**src/rtl/si_tag_converter_filtered.sv**
```systemverilog
// Multi-lane Time Tagger word to absolute tag time / signed channel converter.
// Optional monotonicity checker built when SI_TAG_CONVERTER_MONOTONIC_CHECK_EN is defined.
module si_tag_converter_filtered #(
    parameter int CHANNEL_COUNT   = 20,
    parameter int DATA_WIDTH_IN   = 128,
    parameter int KEEP_WIDTH_IN   = DATA_WIDTH_IN/8,
    parameter int NUMBER_OF_WORDS = DATA_WIDTH_IN/32,
    parameter int COUNTER_TICK    = 4000
) (
    input  logic                              clk,
    input  logic                              rst_n,
    input  logic                              s_axis_tvalid,
    output logic                              s_axis_tready,
    input  logic [DATA_WIDTH_IN-1:0]          s_axis_tdata,
    input  logic [KEEP_WIDTH_IN-1:0]          s_axis_tkeep,
    input  logic                              s_axis_tlast,
    input  logic [31:0]                       s_axis_tuser,
    input  logic [2*CHANNEL_COUNT-1:0]        channel_enable,
    output logic                              m_axis_tvalid,
    input  logic                              m_axis_tready,
    output logic [64*NUMBER_OF_WORDS-1:0]     m_axis_tagtime,
    output logic signed [6*NUMBER_OF_WORDS-1:0] m_axis_channel,
    output logic [NUMBER_OF_WORDS-1:0]        m_axis_tkeep,
    output logic [31:0]                       tag_count,
    output logic [31:0]                       filtered_count,
    output logic                              mono_error
);

    localparam int NW = NUMBER_OF_WORDS;
    localparam logic [19:0] TICK = 20'(COUNTER_TICK);

    logic en;
    logic unused_tlast;

    logic [31:0] s0_word [NW];
    logic [31:0] s0_user;
    logic [63:0] s1_prod [NW];
    logic [19:0] s1_hi   [NW];
    logic [63:0] s2_time [NW];
    logic [7:0]  s2_id   [NW];

    logic [63:0]    en_ext;
    logic [NW-1:0]  dec;
    logic [NW-1:0]  keep;
    logic [5:0]     chan [NW];
    logic [31:0]    kcnt;
    logic [31:0]    fcnt;

    assign en = m_axis_tready || !m_axis_tvalid;
    // Never back-pressure the source while reset is flushing the pipe.
    assign s_axis_tready = en || !rst_n;
    assign unused_tlast = s_axis_tlast;
    assign en_ext = 64'(channel_enable);

    always_comb begin
        kcnt = '0;
        fcnt = '0;
        for (int i = 0; i < NW; i++) begin
            dec[i]  = (s2_id[i][7:6] == 2'b01) &&
                      (int'(s2_id[i][5:0]) < 2*CHANNEL_COUNT);
            keep[i] = dec[i] && en_ext[s2_id[i][5:0]];
            if (int'(s2_id[i][5:0]) < CHANNEL_COUNT)
                chan[i] = s2_id[i][5:0] + 6'd1;
            else
                chan[i] = 6'(CHANNEL_COUNT - 1 - int'(s2_id[i][5:0]));
            kcnt = kcnt + 32'(keep[i]);
            fcnt = fcnt + 32'(dec[i] && !keep[i]);
        end
    end

    always_ff @(posedge clk) begin
        if (!rst_n) begin
            s0_user        <= '0;
            m_axis_tvalid  <= 1'b0;
            m_axis_tkeep   <= '0;
            m_axis_tagtime <= '0;
            m_axis_channel <= '0;
            tag_count      <= '0;
            filtered_count <= '0;
            for (int i = 0; i < NW; i++) begin
                s0_word[i] <= '0;
                s1_prod[i] <= '0;
                s1_hi[i]   <= '0;
                s2_time[i] <= '0;
                s2_id[i]   <= '0;
            end
        end else if (en) begin
            s0_user <= s_axis_tuser;
            for (int i = 0; i < NW; i++) begin
                // Unusable lanes become event_type 0 and never decode.
                if (s_axis_tvalid && (s_axis_tkeep[4*i+:4] == 4'hF))
                    s0_word[i] <= s_axis_tdata[32*i+:32];
                else
                    s0_word[i] <= '0;
                s1_prod[i] <= 64'({s0_user, s0_word[i][11:0]}) * 64'(TICK);
                s1_hi[i]   <= s0_word[i][31:12];
                s2_time[i] <= s1_prod[i] + 64'(s1_hi[i][11:0]);
                s2_id[i]   <= s1_hi[i][19:12];
                m_axis_tagtime[64*i+:64] <= keep[i] ? s2_time[i] : 64'd0;
                m_axis_channel[6*i+:6]   <= keep[i] ? chan[i] : 6'd0;
            end
            m_axis_tkeep   <= keep;
            m_axis_tvalid  <= |keep;
            tag_count      <= tag_count + kcnt;
            filtered_count <= filtered_count + fcnt;
        end
    end

`ifdef SI_TAG_CONVERTER_MONOTONIC_CHECK_EN
    logic [63:0] last_time;
    logic [63:0] pred;
    logic        hit;
    logic        mono_hit;

    // Walk emitted lanes in ascending order, chaining from the last beat.
    always_comb begin
        pred = last_time;
        hit  = 1'b0;
        for (int i = 0; i < NW; i++) begin
            if (keep[i]) begin
                if (s2_time[i] < pred)
                    hit = 1'b1;
                pred = s2_time[i];
            end
        end
    end

    always_ff @(posedge clk) begin
        if (!rst_n) begin
            last_time  <= '0;
            mono_hit   <= 1'b0;
            mono_error <= 1'b0;
        end else begin
            mono_hit   <= en && hit;
            mono_error <= mono_error || mono_hit;
            if (en)
                last_time <= pred;
        end
    end
`else
    assign mono_error = 1'b0;
`endif

endmodule

```
**config.mk**
```make
export PLATFORM = ihp-sg13g2
export DESIGN_NAME = si_tag_converter_filtered
export DESIGN_NICKNAME = d
export VERILOG_FILES = /design/src/rtl/si_tag_converter_filtered.sv
export SDC_FILE = /design/constraint.sdc
export NUM_CORES = 2
export LEC_CHECK = 0
export BUFFER_PORTS_ARGS = -buffer_cell sg13g2_buf_4
export CORE_ASPECT_RATIO = 0.8
export CORE_MARGIN = 25
export CORE_UTILIZATION = 45
export DETAILED_ROUTE_END_ITERATION = 16
export PLACE_DENSITY = 0.65
export REMOVE_ABC_BUFFERS = 1
export SYNTH_ARGS = -nofsm -noshare
export SYNTH_HDL_FRONTEND = slang
export SYNTH_SLANG_ARGS = --single-unit
```
**constraint.sdc**
```tcl
create_clock -name clk -period 4.1 [get_ports clk]
set_clock_uncertainty 0.05 [all_clocks]
set_input_delay 0.205 -clock clk [delete_from_list [all_inputs] [get_ports clk]]
set_output_delay 0.205 -clock clk [all_outputs]
set_load 0.005 [all_outputs]
```
==> impl_metrics.ini <==
[floorplanning]
nWellTaps = 0
core_area_mm2 = 0.281
rows = 125
io_pins = 572
start_util_pct = 45.5
fp.dieArea_mm2 = 0.340
die_h_um = 527
die_x_um = 646

[worst_setup_path]
cp_num_cells = 29
max_stage_delay_ns = 0.22
cp_max_fo = 3
critPathLaunchType = register
r2r_cells = 29
worstSetupPathType = register to register
r2r_start = s1_prod[3][0]
r2r_end = s2_time[3][56]
worstPathArrival_ns = 4.18
crit_path_top_delay_cell = and4_2
critPathCaptureType = register
worstPathRequired_ns = 4.35
cp_top_family = simple AND/OR/NAND/NOR gates
cp_num_buf_inv = 7
reg2reg_slack_ns = 0.16

[routing]
first_pass_iters = 5
avgRoutedWirePerCell_um = 27.2
ant_nets = 0
num_vias = 63900
routed_wl_mm = 299
via_per_inst = 5.82
drt_iter0_markers = 3619
drc = 0

[sta]
max_slew_margin_pct = 70.3
setup_tns_ns = 0
rsz0062_at_grt = true
drv_fanout = 3
max_freq_mhz = 254
hold_viol = 0
worst_pin_slew_ns = 0.745
period_share_pct = 96.0
min_period_ns = 3.94
drv_slew = 0
setup_violations = 0
worst_slack_ns = 0.163

[place]
portBuffers = 541
routabilityCongestion = 0.563
dp_slack_ns = -0.167
dp_hpwl_mm = 240

[min_path]
min_path_cells = 5
min_path_type = primary input to register
whs_endpoint = s0_word[0][24]
holdCritStartpoint = s_axis_tkeep[0]

[status]
violations = fanout limit
run_status = complete, but fails checks

[yosys]
yosys_warnings = 1
ys.flop_type = dfrbpq_1
ys_types = 42
synth_area_mm2 = 0.128
netlist_instances = 9164
avgSynthCellArea_um2 = 14.0
yosys_register_bits = 1025
synth_top_area_cell = dfrbpq_1
synth.top_cell.area_share_pct = 39.3
ys_seq_area_share_pct = 39.3
synthTopCellsByArea = dfrbpq_1 (39%), xnor2_1 (8.3%), nand2_1 (5.4%), nor2_1 (5.4%), buf_1 (5.1%)

[power]
ir_drop_mv = 15.4
power_w = 0.0304
p_leak_nw = 8890
power_density_mw_per_mm2 = 199

[finish]
fill_cells = 15900
area_growth_pct = 19.5
layout-drive-gt1-share_pct = 9.24
nNetsFinal = 11200

[global_routing]
grt_max_degree = 17
grt_pass1_wl_mm = 449
gr-total-overflow = 0
antenna_found_initial = 2
grt_use_total_pct = 10.9
grt_pass1_vias = 64100

[clock_network]
path_clk_slew_ns = 0.02
cts_buffer_depth = 4
cts.htree.levels = 5
clock_latency_ns = 0.44
clock_tree.root_cell = buf_16
clock-sinks = 1025
tritoncts = built
cts_buffers = 178

[flow_run]
cap_viol_max_count = 0
[routing by layer]
layer	routed length [um]	part of all wire (%)	vias up	GRT usage (%)
Metal2	143000	48	28900	24.0
Metal3	145000	49	1565	19.7
Metal5	1590	0.53	-	0.0810
Metal1	-	-	33300	-
Metal4	8930	3.0	62	0.162
[stage by stage]
step	area [um2]	instances	hold WS [ns]	util (%)
final	153000	11000	0.0908	54.3
after global routing	153000	11000	0.00377	54.3
after CTS	151000	10800	0.00367	53.6
after detailed placement	139000	10400	0.231	49.6
after global placement	139000	10400	0.228	49.6
after floorplan	125000	8995	0.213	-
[synthesized netlist by cell type (13+ instances only)]
cell type  number
and2_1        142
and3_1         41
nor2b_1       139
nor2_1        943
nand2_1       943
buf_1         899
buf_2         154
dfrbpq_1     1025
mux4_1         48
nand3b_1       21
inv_1         709
a22oi_1       577
and4_1         26
a21oi_1       703
a221oi_1       86
a21o_1         85
or2_1          56
nor3_1        254
buf_8          24
o21ai_1       631
mux2_1         80
buf_4         140
nand2b_1      109
nand4_1        64
xnor2_1       730
or3_1          13
xor2_1        282
nand3_1       172
nor4_1         27
[cell families (layout without fill, tap and decap cells)]
kind of cell	count (synthesis)	count (layout)	share of synthesized area (%)
XOR/XNOR	1012	1012	11.5
other	2	1057	0.0114
flip-flops	1025	1025	39.3
buffers and inverters	1934	2701	11.4
AND/OR/NAND/NOR	2975	2975	19.0
AO/OA/AOI/OAI	2088	2088	16.3
multiplexers	128	128	2.57
[where the power goes]
part / switching (W) / internal (W) / total [W]
Combinational: 0.00339 / 0.00210 / 0.00549
Clock: 0.00328 / 0.00636 / 0.00965
Sequential: 0.000623 / 0.0147 / 0.0153
[area by class of cell]
| type | instances | area [um2] | area share (%) |
|---|---|---|---|
| Multi-Input combinational cell | 6203 | 63600 | 41.6 |
| Sequential cell | 1025 | 50300 | 32.9 |
| Timing Repair Buffer | 1806 | 19200 | 12.6 |
| Clock buffer | 179 | 8120 | 5.32 |
| Tie cell | 1054 | 7650 | 5.01 |
| Inverter | 713 | 3900 | 2.56 |
| Clock inverter | 3 | 23.6 | 0.0154 |
| Antenna cell | 3 | 16.3 | 0.0107 |
[cell usage in the layout, fill, tap and decap left out, types with 64 or more instances in the layout]
cell	count
dfrbpq_1	998
buf_2	90
nor3_1	248
xnor2_1	730
a22oi_1	577
and2_1	139
mux2_1	80
buf_16	179
o21ai_1	631
a221oi_1	86
xor2_1	282
dlygate4sd3_1	166
tiehi	1025
nand2_1	935
nand4_1	64
a21o_1	83
nor2b_1	125
nor2_1	922
nand3_1	172
a21oi_1	678
inv_1	705
nand2b_1	107
buf_1	968
buf_4	558
[tightest hold or removal path: stages]
cell and delay [ns]:
buf_4 0.06, nand4_1 0.04, nor2_1 0.09, a22oi_1 0.09, inv_1 0.04
[flip-flops by register name (all words and copies together), names as in the netlist]
register / count
s0_user: 32
m_axis_channel: 24
m_axis_tkeep: 4
filtered_count: 32
m_axis_tagtime: 228
s2_id: 32
m_axis_tvalid: 1
s1_hi: 80
s2_time: 228
tag_count: 32
s0_word: 128
s1_prod: 204
[repair_timing]
item	in CTS	in global routing
pin swaps	20	182
setup buffers	63	166
cloned	0	0
endpoints found under the hold margin	163	1
setup endpoints to repair	42	175
hold buffers	165	1
gates resized for setup	11	192
[worst max path at each step]
stage,from,to,slack [ns]
final,s1_prod[3][0],s2_time[3][56],0.16
after global routing,s1_hi[3][5],s2_time[3][56],-0.27
after CTS,s1_prod[3][1],s2_time[3][30],-0.03
after detailed placement,s2_id[3][0],filtered_count[29],-0.17
after global placement,s2_id[0][0],filtered_count[28],-0.08
after floorplan,m_axis_tready,s1_prod[3][33],-20.56
Note: power is estimated with default switching activity, not from simulation.
